$ cat src/rtl/cbd_ibytes_tx.sv
// Lane-to-word bridge between the Keccak squeeze port and cbd: buffers lanes in a small FIFO,
// sends exactly 16 (eta=2) or 24 (eta=3) words and asks for one extra squeeze when needed.
module cbd_ibytes_tx #(
  parameter int unsigned W          = 64,
  parameter int unsigned RATE_LANES = 17,
  parameter int unsigned N_ETA2     = 16,
  parameter int unsigned N_ETA3     = 24,
  parameter int unsigned DEPTH      = 2
) (
  input  logic         i_clk,
  input  logic         i_rst,
  input  logic         i_start,
  input  logic [1:0]   i_eta,
  input  logic [W-1:0] i_lane,
  input  logic         i_lane_valid,
  output logic         o_lane_ready,
  output logic         o_squeeze_req,
  output logic [W-1:0] o_ibytes,
  output logic         o_ibytes_valid,
  input  logic         i_ibytes_ready,
  output logic         o_busy,
  output logic         o_done
);

  localparam int unsigned CW = $clog2(N_ETA3 + 1);
  localparam int unsigned RW = $clog2(RATE_LANES);
  localparam int unsigned PW = (DEPTH > 1) ? $clog2(DEPTH) : 1;
  localparam int unsigned OW = $clog2(DEPTH) + 1;

  typedef enum logic [1:0] {
    S_IDLE = 2'd0,
    S_RUN  = 2'd1,
    S_DONE = 2'd2
  } state_e;

  state_e          state_q;
  logic [1:0]      eta_q;
  logic [CW-1:0]   in_cnt_q;
  logic [CW-1:0]   out_cnt_q;
  logic [RW-1:0]   rate_cnt_q;
  logic            squeeze_q;
  logic [W-1:0]    mem_q [DEPTH];
  logic [PW-1:0]   wr_ptr_q;
  logic [PW-1:0]   rd_ptr_q;
  logic [OW-1:0]   occ_q;

  logic [CW-1:0]   n_c;
  logic            fifo_full_c;
  logic            fifo_empty_c;
  logic            lane_ready_c;
  logic            lane_hs_c;
  logic            out_hs_c;

  assign n_c          = (eta_q == 2'd3) ? CW'(N_ETA3) : CW'(N_ETA2);
  assign fifo_full_c  = (occ_q == OW'(DEPTH));
  assign fifo_empty_c = (occ_q == '0);
  assign lane_ready_c = (state_q == S_RUN) && !fifo_full_c && (in_cnt_q < n_c);
  assign lane_hs_c    = i_lane_valid && lane_ready_c;
  assign out_hs_c     = !fifo_empty_c && i_ibytes_ready;

  // Control: FSM, counters, squeeze pulse and FIFO pointers
  always_ff @(posedge i_clk) begin
    if (i_rst) begin
      state_q    <= S_IDLE;
      eta_q      <= 2'd0;
      in_cnt_q   <= '0;
      out_cnt_q  <= '0;
      rate_cnt_q <= '0;
      squeeze_q  <= 1'b0;
      wr_ptr_q   <= '0;
      rd_ptr_q   <= '0;
      occ_q      <= '0;
    end else begin
      squeeze_q <= 1'b0;
      case (state_q)
        S_IDLE: begin
          if (i_start && (i_eta == 2'd2 || i_eta == 2'd3)) begin
            state_q    <= S_RUN;
            eta_q      <= i_eta;
            in_cnt_q   <= '0;
            out_cnt_q  <= '0;
            rate_cnt_q <= '0;
          end
        end
        S_RUN: begin
          if (lane_hs_c) begin
            in_cnt_q <= in_cnt_q + CW'(1);
            if (rate_cnt_q == RW'(RATE_LANES - 1)) begin
              rate_cnt_q <= '0;
              // another rate block is needed only if more lanes remain after this one
              squeeze_q  <= (in_cnt_q + CW'(1)) < n_c;
            end else begin
              rate_cnt_q <= rate_cnt_q + RW'(1);
            end
          end
          if (out_hs_c) begin
            out_cnt_q <= out_cnt_q + CW'(1);
            if (out_cnt_q == n_c - CW'(1)) state_q <= S_DONE;
          end
        end
        S_DONE:  state_q <= S_IDLE;
        default: state_q <= S_IDLE;
      endcase

      if (lane_hs_c) wr_ptr_q <= wr_ptr_q + PW'(1);
      if (out_hs_c)  rd_ptr_q <= rd_ptr_q + PW'(1);
      case ({lane_hs_c, out_hs_c})
        2'b10:   occ_q <= occ_q + OW'(1);
        2'b01:   occ_q <= occ_q - OW'(1);
        default: occ_q <= occ_q;
      endcase
    end
  end

  // FIFO storage; contents are don't-care while empty because the output is gated
  always_ff @(posedge i_clk) begin
    if (lane_hs_c) mem_q[wr_ptr_q] <= i_lane;
  end

  assign o_lane_ready   = lane_ready_c;
  assign o_squeeze_req  = squeeze_q;
  assign o_ibytes_valid = !fifo_empty_c;
  assign o_ibytes       = fifo_empty_c ? '0 : mem_q[rd_ptr_q];
  assign o_busy         = (state_q != S_IDLE);
  assign o_done         = (state_q == S_DONE);

endmodule
$ cat config.mk
export PLATFORM = ihp-sg13g2
export DESIGN_NAME = cbd_ibytes_tx
export DESIGN_NICKNAME = d
export VERILOG_FILES = /design/src/rtl/cbd_ibytes_tx.sv
export SDC_FILE = /design/constraint.sdc
export NUM_CORES = 1
export LEC_CHECK = 0
export BUFFER_PORTS_ARGS = -buffer_cell sg13g2_buf_4
export CAP_MARGIN = 20
export CORE_ASPECT_RATIO = 1.4
export CORE_UTILIZATION = 56
export DETAILED_ROUTE_END_ITERATION = 6
export PLACE_DENSITY_LB_ADDON = 0.05
export SETUP_SLACK_MARGIN = 0.5
export SLEW_MARGIN = 20
export SYNTH_ARGS = -nofsm -noshare
export SYNTH_HDL_FRONTEND = slang
export SYNTH_SLANG_ARGS = --single-unit
export TNS_END_PERCENT = 30
$ cat constraint.sdc
create_clock -name i_clk -period 1.7 [get_ports i_clk]
set_clock_uncertainty 0.05 [all_clocks]
set_input_delay 0.17 -clock i_clk [delete_from_list [all_inputs] [get_ports i_clk]]
set_output_delay 0.17 -clock i_clk [all_outputs]
set_load 0.01 [all_outputs]
Word-level counts from Yosys, hierarchy flattened
Memory sizes are Yosys's and may differ from the RTL's. A register that Yosys moved wholly into a read port is not among the register bits. Index checks and enable logic that the tools add are counted.

Memories: 1. Input port bits: 71. Bits in writable memories: 128. Output and inout port bits: 69. Register bits after elaboration: 24.

Memory list: mem_q (depth 2, width 64, rd ports 1, clocked after Yosys merged registers in 1, wr ports 1, RTL line 42) `logic [W-1:0] mem_q [DEPTH];`.

Add/subtract/negate cells: 8. Eq/ne operators: 14. Bitwise logic cells: 3. Muxes and demuxes: 19. Reductions and logical operators: 18. $lt $le $gt $ge: 2.

Operator list (count): two-way mux 64 bit (1); one-hot mux 5 bit (2 select lines) (3); two-way mux 5 bit (5); adder 5 x 1 -> 5 bit, second input constant (3); equality test 2 bit, second input constant (6); less-than comparator 5 bit (2); AND reduction 3 bit (3); one-hot mux 2 bit (2 select lines) (2); two-way mux 2 bit (3); inequality test 2 bit, second input constant (3); nonzero test 2 bit (3); equality test 5 bit (1); equality test 5 bit, second input constant (1); logical AND 1 bit (5); subtractor 5 x 1 -> 5 bit, second input constant (1); equality test 2 x 1 -> 1 bit, second input constant (2); zero test 2 bit (2); two-way mux 1 bit (4); two-way mux 4 bit (1); OR reduction 4 bit (1); NOT 1 bit (3); adder 1 bit, second input constant (2); adder 2 x 1 -> 2 bit, second input constant (1); zero test 1 bit (2); other kinds (4) (4).

Depth between registers and ports, before layout
Gate-level depths: netlist of run 1.

Depth in word-level cells: 7. Depth in mapped cells: 9. Depth with buffers taken out: 5.

Least setup slack after synthesis of run 1
No wires, ideal clock.

Path type: register -> register. Start point: register in_cnt_q[3]. End point: memory mem_q[1][10]. Slack: 0.399 ns. Arrival time: 1.133 ns. Cell stages (with the launch flop): 10. Setup time: 0.118 ns. Cell sequence: dfrbpq_1 > nand3b_1 > a221oi_1 > buf_4 > and2_1 > buf_8 > nand2_2 > buf_8 > buf_16 > mux2_1.

Longest elaborated chain between the ends: 5.

Ends and longest elaborated chain: from (decl) (RTL line 38) `logic [CW-1:0] in_cnt_q;`; from (signal assigned) (RTL line 87) `in_cnt_q <= in_cnt_q + CW'(1);`; less-than comparator 5 bit (RTL line 57) `assign lane_ready_c = (state_q == S_RUN) && !fifo_full_c && (in_cnt_q < n_c);`; logical AND 1 bit (RTL line 57); via o_lane_ready (RTL line 16) `output logic o_lane_ready,`; logical AND 1 bit (RTL line 58) `assign lane_hs_c = i_lane_valid && lane_ready_c;`; two-way mux 1 bit (RTL line 117) `if (lane_hs_c) mem_q[wr_ptr_q] <= i_lane;`; two-way mux 1 bit (not written as such) (RTL line 117); to (decl) (RTL line 42).

The timed path passes the listed nets, and every way through them passes these cells.

==> impl_metrics.py, run 1 <==
metrics = {
    "worst_setup_path": {
        "cpPeakStageDelay_ns": 0.25,
        "regToRegSetupSlack_ns": 0.30,
        "criticalPathCategory": "flip-flop to primary output",
        "crit_path_start_kind": "flip-flop",
        "cp_max_fo": 6,
        "crit_arrival_ns": 1.26,
        "path_cells": "buf_8, buf_16, buf_16, nand2b_1, a21oi_2, buf_8",
        "critPathRequiredTime_ns": 1.48,
        "cp_slowest_cell": "dfrbpq_2",
        "critical_path.top_delay_family": "buffers and inverters",
        "worstRegToRegCells": 8,
        "timing.rr.end": "mem_q[0][51]$_DFFE_PP_",
        "cp_num_buf_inv": 4,
        "r2r-start": "in_cnt_q[3]$_SDFFE_PP0P_",
        "worstSetupEndpointType": "primary output",
    },
    "drt": {
        "viasPerCell": 5.95,
        "wl_metal3_mm": 12.8,
        "wl_per_cell_um": 32.6,
        "metal4WireLength_mm": 2.16,
        "first_pass_iters": 4,
        "vias": 6669,
        "wirelength_mm": 36.6,
        "metal2Wirelength_mm": 21.6,
        "drcViolationCount": 0,
        "drt-initial-drc-count": 412,
        "postRouteAntennaNets": 0,
    },
    "finish": {
        "fin_nets": 1186,
        "fillers": 559,
        "layout-area-overhead-vs-synth_pct": 59.9,
        "antenna_cells": 0,
        "finalNonFillerCells": 1121,
        "drive_gt1_share_pct": 31.0,
    },
    "sta": {
        "worst_slew_pin_slew_ns": 0.290,
        "maxSlewHeadroom_pct": 88.5,
        "hold_slack_ns": 0.0487,
        "fin_tns_setup_ns": 0,
        "setup_viol": 0,
        "drv_fanout": 1,
        "min_period_ns": 1.48,
        "finalCritPeriodShare_pct": 86.9,
        "hold_viol": 0,
        "rsz0062_at_grt": "true",
        "max_clock_freq_ghz": 0.677,
        "drv_slew": 0,
    },
    "yosys": {
        "synth-main-ff-cell": "dfrbpq_1",
        "synth.area.top_cells": "dfrbpq_1 (56%), mux2_1 (17%), a21oi_1 (5.4%), nand2b_1 (4.5%), nand2_1 (4.2%)",
        "ys_seq_area_share_pct": 55.8,
        "synth_area_per_cell_um2": 20.7,
        "yosys-top-cells-count": "dfrbpq_1 (153), mux2_1 (129), a21oi_1 (80)",
        "syn_inst": 647,
        "synth_area_mm2": 0.0134,
        "yosys_warnings": 1,
        "netlist.area_leader.share_pct": 55.8,
        "synth.largest_area_cell": "dfrbpq_1",
        "yosysUniqueCellTypes": 30,
        "synth_most_common_cell": "dfrbpq_1",
        "ys_ff_latch": 153,
    },
    "clock_tree": {
        "clkLatencyLatePin_ns": 0.36,
        "clock_sinks": 153,
        "root_buffer": "buf_8",
        "cts_made_buffers": 49,
        "cts_tree": "done",
        "clk_pin_slew_ns": 0.03,
        "h-tree-depth": 5,
        "cts_buffer_depth": 3,
    },
    "place": {
        "portBuffers": 139,
        "post-dp-hpwl_mm": 19.7,
        "place.gp.congestion": 0.562,
        "dpl.cell_count": 954,
    },
    "grt": {
        "grt_use_total_pct": 12.0,
        "grt_pass1_vias": 6583,
        "grt_pass1_wl_mm": 49.2,
        "overflow": 0,
        "antenna_found_initial": 0,
        "grt_max_degree": 17,
    },
    "floorplanning": {
        "core-area_mm2": 0.0237,
        "well_tap_count": 0,
        "die_h_um": 218,
        "core.rowCount": 48,
        "start_util_pct": 56.7,
        "die_w_um": 166,
        "pin_count": 140,
        "die-area_mm2": 0.0362,
    },
    "pwr": {
        "p_leak_nw": 422,
        "peakVddDrop_uv": 6780,
        "p_per_area_mw_per_mm2": 550,
    },
    "hold_path": {
        "holdPathStages": 4,
        "min-delay-start": "i_lane_valid",
        "hold_class": "input pin to flip-flop",
        "whs_endpoint": "rate_cnt_q[2]$_SDFFE_PP0P_",
    },
    "job": {
        "cap_viol_max_count": 0,
    },
    "run_status": {
        "outcome": "complete, but fails checks",
        "violations": "fanout limit",
    },
}
worst min-delay path, cell delays in order:
cell and delay (ns):
buf_4 0.08, nand3_1 0.05, xor2_1 0.08, nor2_1 0.04
final cells by class:
cell class                 instances  area, um2  share of cell area, %
inverter                           9       49.0                  0.228
sequential                       153       7510                   35.0
tie                              153       1110                   5.17
clock buffer                      50       1510                   7.04
multi-input combinational        440       5500                   25.6
clock inverter                     7       38.1                  0.178
timing repair buffer             309       5750                   26.8
logic make-up after synthesis:
logic type             share of synthesized area [%]
AND/OR/NAND/NOR                                 13.1
flip-flops                                      55.8
multiplexers                                    17.4
AO/OA/AOI/OAI                                   6.58
buffers and inverters                           6.35
XOR/XNOR                                       0.649
other                                         0.0541
sequential cells by signal, summed over array words and instances (netlist names), named ones only:
name / count
state_q: 2
out_cnt_q: 5
in_cnt_q: 5
wr_ptr_q: 1
rate_cnt_q: 5
occ_q: 2
o_squeeze_req: 1
eta_q: 2
rd_ptr_q: 1
mem_q: 128
routing by layer:
| metal | share of wire [%] | vias to the layer above | global-route usage [%] |
|---|---|---|---|
| Metal1 | - | 3123 | - |
| Metal5 | 0 | - | 0 |
| Metal2 | 59 | 3271 | 34.9 |
| Metal3 | 35 | 275 | 15.1 |
| Metal4 | 5.9 | 0 | 0.567 |
metrics by stage:
stage	setup slack, ns	instance area (um2)	total power [mW]	util (%)
global placement	0.217	16200	6.99	68.5
finish	0.223	21500	11.8	90.6
CTS	0.300	20700	11.4	87.4
global route	0.180	21500	12.1	90.6
floorplan	0.409	14500	6.66	-
detailed placement	0.167	16200	7.06	68.5
layout by cell type, fill, tap and decap left out, types with 19 or more instances in the layout:
master / count
buf_8: 108
a21oi_1: 19
buf_4: 97
dfrbpq_1: 145
nor2_1: 23
nand2b_1: 61
nand2_1: 67
tiehi: 153
buf_1: 37
mux2_1: 129
dlygate4sd3_1: 67
buf_16: 41
a21oi_2: 61
where the power goes:
group / total [mW] / internal [mW] / switching (mW)
Combinational: 1.52 / 0.889 / 0.630
Clock: 4.17 / 2.81 / 1.36
Sequential: 6.11 / 5.79 / 0.318
Total: 11.8 / 9.49 / 2.31
repair_timing:
| action | 4_1_cts | 5_1_grt |
|---|---|---|
| endpoints found under the hold margin | 131 | 0 |
| endpoints found under the setup margin | 201 | 201 |
| gates resized for setup | 208 | 75 |
| hold buffers | 67 | 0 |
| pin swaps | 51 | 18 |
| setup buffers | 23 | 20 |
worst max-delay path by stage:
| stage | from | to | slack [ns] | cells after the start |
|---|---|---|---|---|
| 6_report | flip-flop | o_ibytes[35] | 0.22 | 6 |
| 5_1_grt | flip-flop | o_ibytes[25] | 0.18 | 6 |
| 4_1_cts | flip-flop | o_ibytes[36] | 0.30 | 6 |
| 3_5_place_dp | occ_q[0]$_SDFFE_PP0P_ | mem_q[1][46]$_DFFE_PP_ | 0.17 | 7 |
| 3_3_place_gp | occ_q[0]$_SDFFE_PP0P_ | mem_q[0][31]$_DFFE_PP_ | 0.22 | 7 |
| 2_1_floorplan | in_cnt_q[3]$_SDFFE_PP0P_ | mem_q[1][10]$_DFFE_PP_ | 0.41 | 9 |
Note: power is estimated with default switching activity, not from simulation.
==> run 2: changes to the inputs <==
--- a/config.mk
+++ b/config.mk
@@ -10,6 +10,7 @@
 export CORE_ASPECT_RATIO = 1.4
 export CORE_UTILIZATION = 56
 export DETAILED_ROUTE_END_ITERATION = 6
+export GPL_TIMING_DRIVEN = 0
 export PLACE_DENSITY_LB_ADDON = 0.05
 export SETUP_SLACK_MARGIN = 0.5
 export SLEW_MARGIN = 20
==> constraint.sdc (replaced) <==
create_clock -name i_clk -period 1.7 [get_ports i_clk]
set_clock_uncertainty 0.05 [all_clocks]
set_input_delay 0.17 -clock i_clk [delete_from_list [all_inputs] [get_ports i_clk]]
set_output_delay 0.17 -clock i_clk [all_outputs]
set_load 0.1 [all_outputs]
==> run 2 against run 1 <==
  * The flow still finishes with violations (fanout limit)
  * Via count is 8.3% higher
  * Cell area rose by 3.4%
  * Worst setup slack worse by 0.19 ns
  * Sequential cell count did not move
  * Die area unchanged
  * Critical endpoint is now mem_q[1][34]$_DFFE_PP_
==> impl_metrics.py, run 2 (synthesis gave the netlist of run 1 again) <==
metrics = {
    "run_status": {
        "outcome": "complete, but fails checks",
        "violations": "fanout limit",
    },
    "finish": {
        "mostFrequentLayoutCell": "tiehi",
        "drive_gt1_share_pct": 31.8,
        "final_cell_mix": "tiehi (153), dfrbpq_1 (148), mux2_1 (129)",
        "antenna_cells": 0,
        "layout-area-overhead-vs-synth_pct": 65.4,
        "fillers": 418,
        "largest_reg_flops": 128,
        "fin_util_pct": 93.7,
        "fin_nets": 1194,
        "regMostFlops": "mem_q",
    },
    "sta": {
        "setup_viol": 0,
        "min_period_ns": 1.66,
        "drv_slew": 0,
        "max_clock_freq_ghz": 0.601,
        "maxSlewHeadroom_pct": 89.5,
        "finalCritPeriodShare_pct": 97.9,
        "fin_tns_setup_ns": 0,
        "rsz0062_at_grt": "true",
        "hold_viol": 0,
        "hold_slack_ns": 0.0341,
        "drv_fanout": 1,
        "worst_slew_pin_slew_ns": 0.264,
    },
    "hold_path": {
        "hold_class": "input pin to flip-flop",
    },
    "pwr": {
        "p_per_area_mw_per_mm2": 548,
        "seqPwrFrac_pct": 50.3,
        "power_switching_share_pct": 21.7,
        "comb_power_share_pct": 15.6,
        "cell_internal_pwr_mw": 9.53,
        "switching_power_mw": 2.64,
        "total_power_mw": 12.2,
        "peakVddDrop_uv": 10700,
        "pwr-share-clk_pct": 34.1,
        "p_leak_nw": 415,
    },
    "drt": {
        "metal4WireLength_mm": 3.36,
        "first_pass_iters": 5,
        "postRouteAntennaNets": 0,
        "wirelength_mm": 42.1,
        "wl_metal3_mm": 14.8,
        "wl_per_cell_um": 37.3,
        "viasPerCell": 6.40,
        "metal2Wirelength_mm": 23.9,
        "vias": 7220,
        "drcViolationCount": 0,
        "drt-initial-drc-count": 585,
    },
    "clock_tree": {
        "clkLatencyLatePin_ns": 0.37,
        "clock_sinks": 153,
        "root_buffer": "buf_8",
        "cts_buffer_depth": 3,
        "cts_made_buffers": 49,
        "cts_tree": "done",
        "clk_pin_slew_ns": 0.04,
        "h-tree-depth": 5,
    },
    "floorplanning": {
        "pin_count": 140,
        "well_tap_count": 0,
        "core-area_mm2": 0.0237,
        "start_util_pct": 56.7,
        "die_w_um": 166,
        "core.rowCount": 48,
        "die_h_um": 218,
        "die-area_mm2": 0.0362,
    },
    "worst_setup_path": {
        "worstSetupEndpointType": "flip-flop",
        "critPathRequiredTime_ns": 1.88,
        "crit_path_start_kind": "flip-flop",
        "criticalPathCategory": "flip-flop to flip-flop",
        "cp_max_fo": 7,
        "crit_arrival_ns": 1.84,
    },
    "grt": {
        "antenna_found_initial": 1,
        "grt_use_metal4_pct": 0.277,
        "grt_pass1_vias": 6815,
        "grt_pass1_wl_mm": 52.0,
        "grt_max_degree": 17,
        "overflow": 0,
        "grt_use_total_pct": 12.8,
        "metal3_usage_pct": 16.3,
        "grtUsagemetal2_pct": 37.2,
        "top_usage_layer": "Metal2",
    },
    "place": {
        "portBuffers": 137,
        "post-dp-hpwl_mm": 21.6,
        "place.gp.congestion": 0.543,
    },
    "job": {
        "cap_viol_max_count": 0,
    },
}
run 2: cell count changes in the layout (fill, tap and decap cells not counted), sizes merged:
cell,previous run,this run
buf,292,300
dlygate4sd3,67,66
run 2: final timing paths:
| check | end | slack, ns | start | cells after the start |
|---|---|---|---|---|
| hold reg to reg | mem_q[1][43]$_DFFE_PP_ | 0.27 | mem_q[1][43]$_DFFE_PP_ | 1 |
| setup reg to reg | mem_q[1][34]$_DFFE_PP_ | 0.04 | in_cnt_q[3]$_SDFFE_PP0P_ | 11 |
| setup / recovery | mem_q[1][34]$_DFFE_PP_ | 0.04 | in_cnt_q[3]$_SDFFE_PP0P_ | 11 |
| hold / removal | wr_ptr_q$_SDFFE_PP0P_ | 0.03 | i_rst | 2 |
run 2: repair_timing:
| item | 4_1_cts | 5_1_grt |
|---|---|---|
| setup endpoints to repair | 202 | 213 |
| setup buffers | 22 | 12 |
| pin swaps | 4 | 23 |
| hold buffers | 66 | 0 |
| gates resized for setup | 229 | 102 |
| endpoints found under the hold margin | 130 | 0 |
run 2: final cells by class:
| class | instances | area (um2) | area share (%) |
|---|---|---|---|
| plain buffers | 44 | 1190 | 5.35 |
| clock buffers | 49 | 1500 | 6.77 |
| clock inverters | 7 | 38.1 | 0.172 |
| inverters | 9 | 50.8 | 0.229 |
| multi-input cells | 440 | 5460 | 24.6 |
| flip-flops and latches | 153 | 7500 | 33.8 |
| tie cells | 153 | 1110 | 5.00 |
| repair buffers | 273 | 5340 | 24.1 |
run 2: through the flow:
stage / instances / area (um2) / worst slack, ns
6_report: 1128 / 22200 / 0.0352
5_1_grt: 1128 / 22200 / -0.0755
4_1_cts: 1116 / 21200 / 0.188
3_5_place_dp: 972 / 16800 / -0.413
3_3_place_gp: 936 / 16500 / 0.263
2_1_floorplan: 799 / 14500 / 0.271
run 2: power by group through the flow:
stage	Clock, mW	Sequential [mW]	Combinational, mW
floorplan	0	5.98	0.958
global placement	0	6.03	1.24
detailed placement	0	6.06	1.30
CTS	4.05	6.03	1.63
global route	4.30	6.16	1.98
finish	4.15	6.12	1.90
run 2: worst max-delay path: stages, from the launching register on:
cell and delay (ns):
dfrbpq_2 0.19, nand3b_1 0.12, a221oi_1 0.21, buf_8 0.13, and2_1 0.12, buf_8 0.09
nand2_2 0.06, buf_8 0.09, buf_16 0.09, buf_16 0.08, buf_8 0.07, mux2_1 0.22
run 2: routing by layer:
layer,part of all wire (%),vias up
Metal1,-,3163
Metal2,57,3608
Metal3,35,447
Metal4,8.0,2
Metal5,0.0024,-
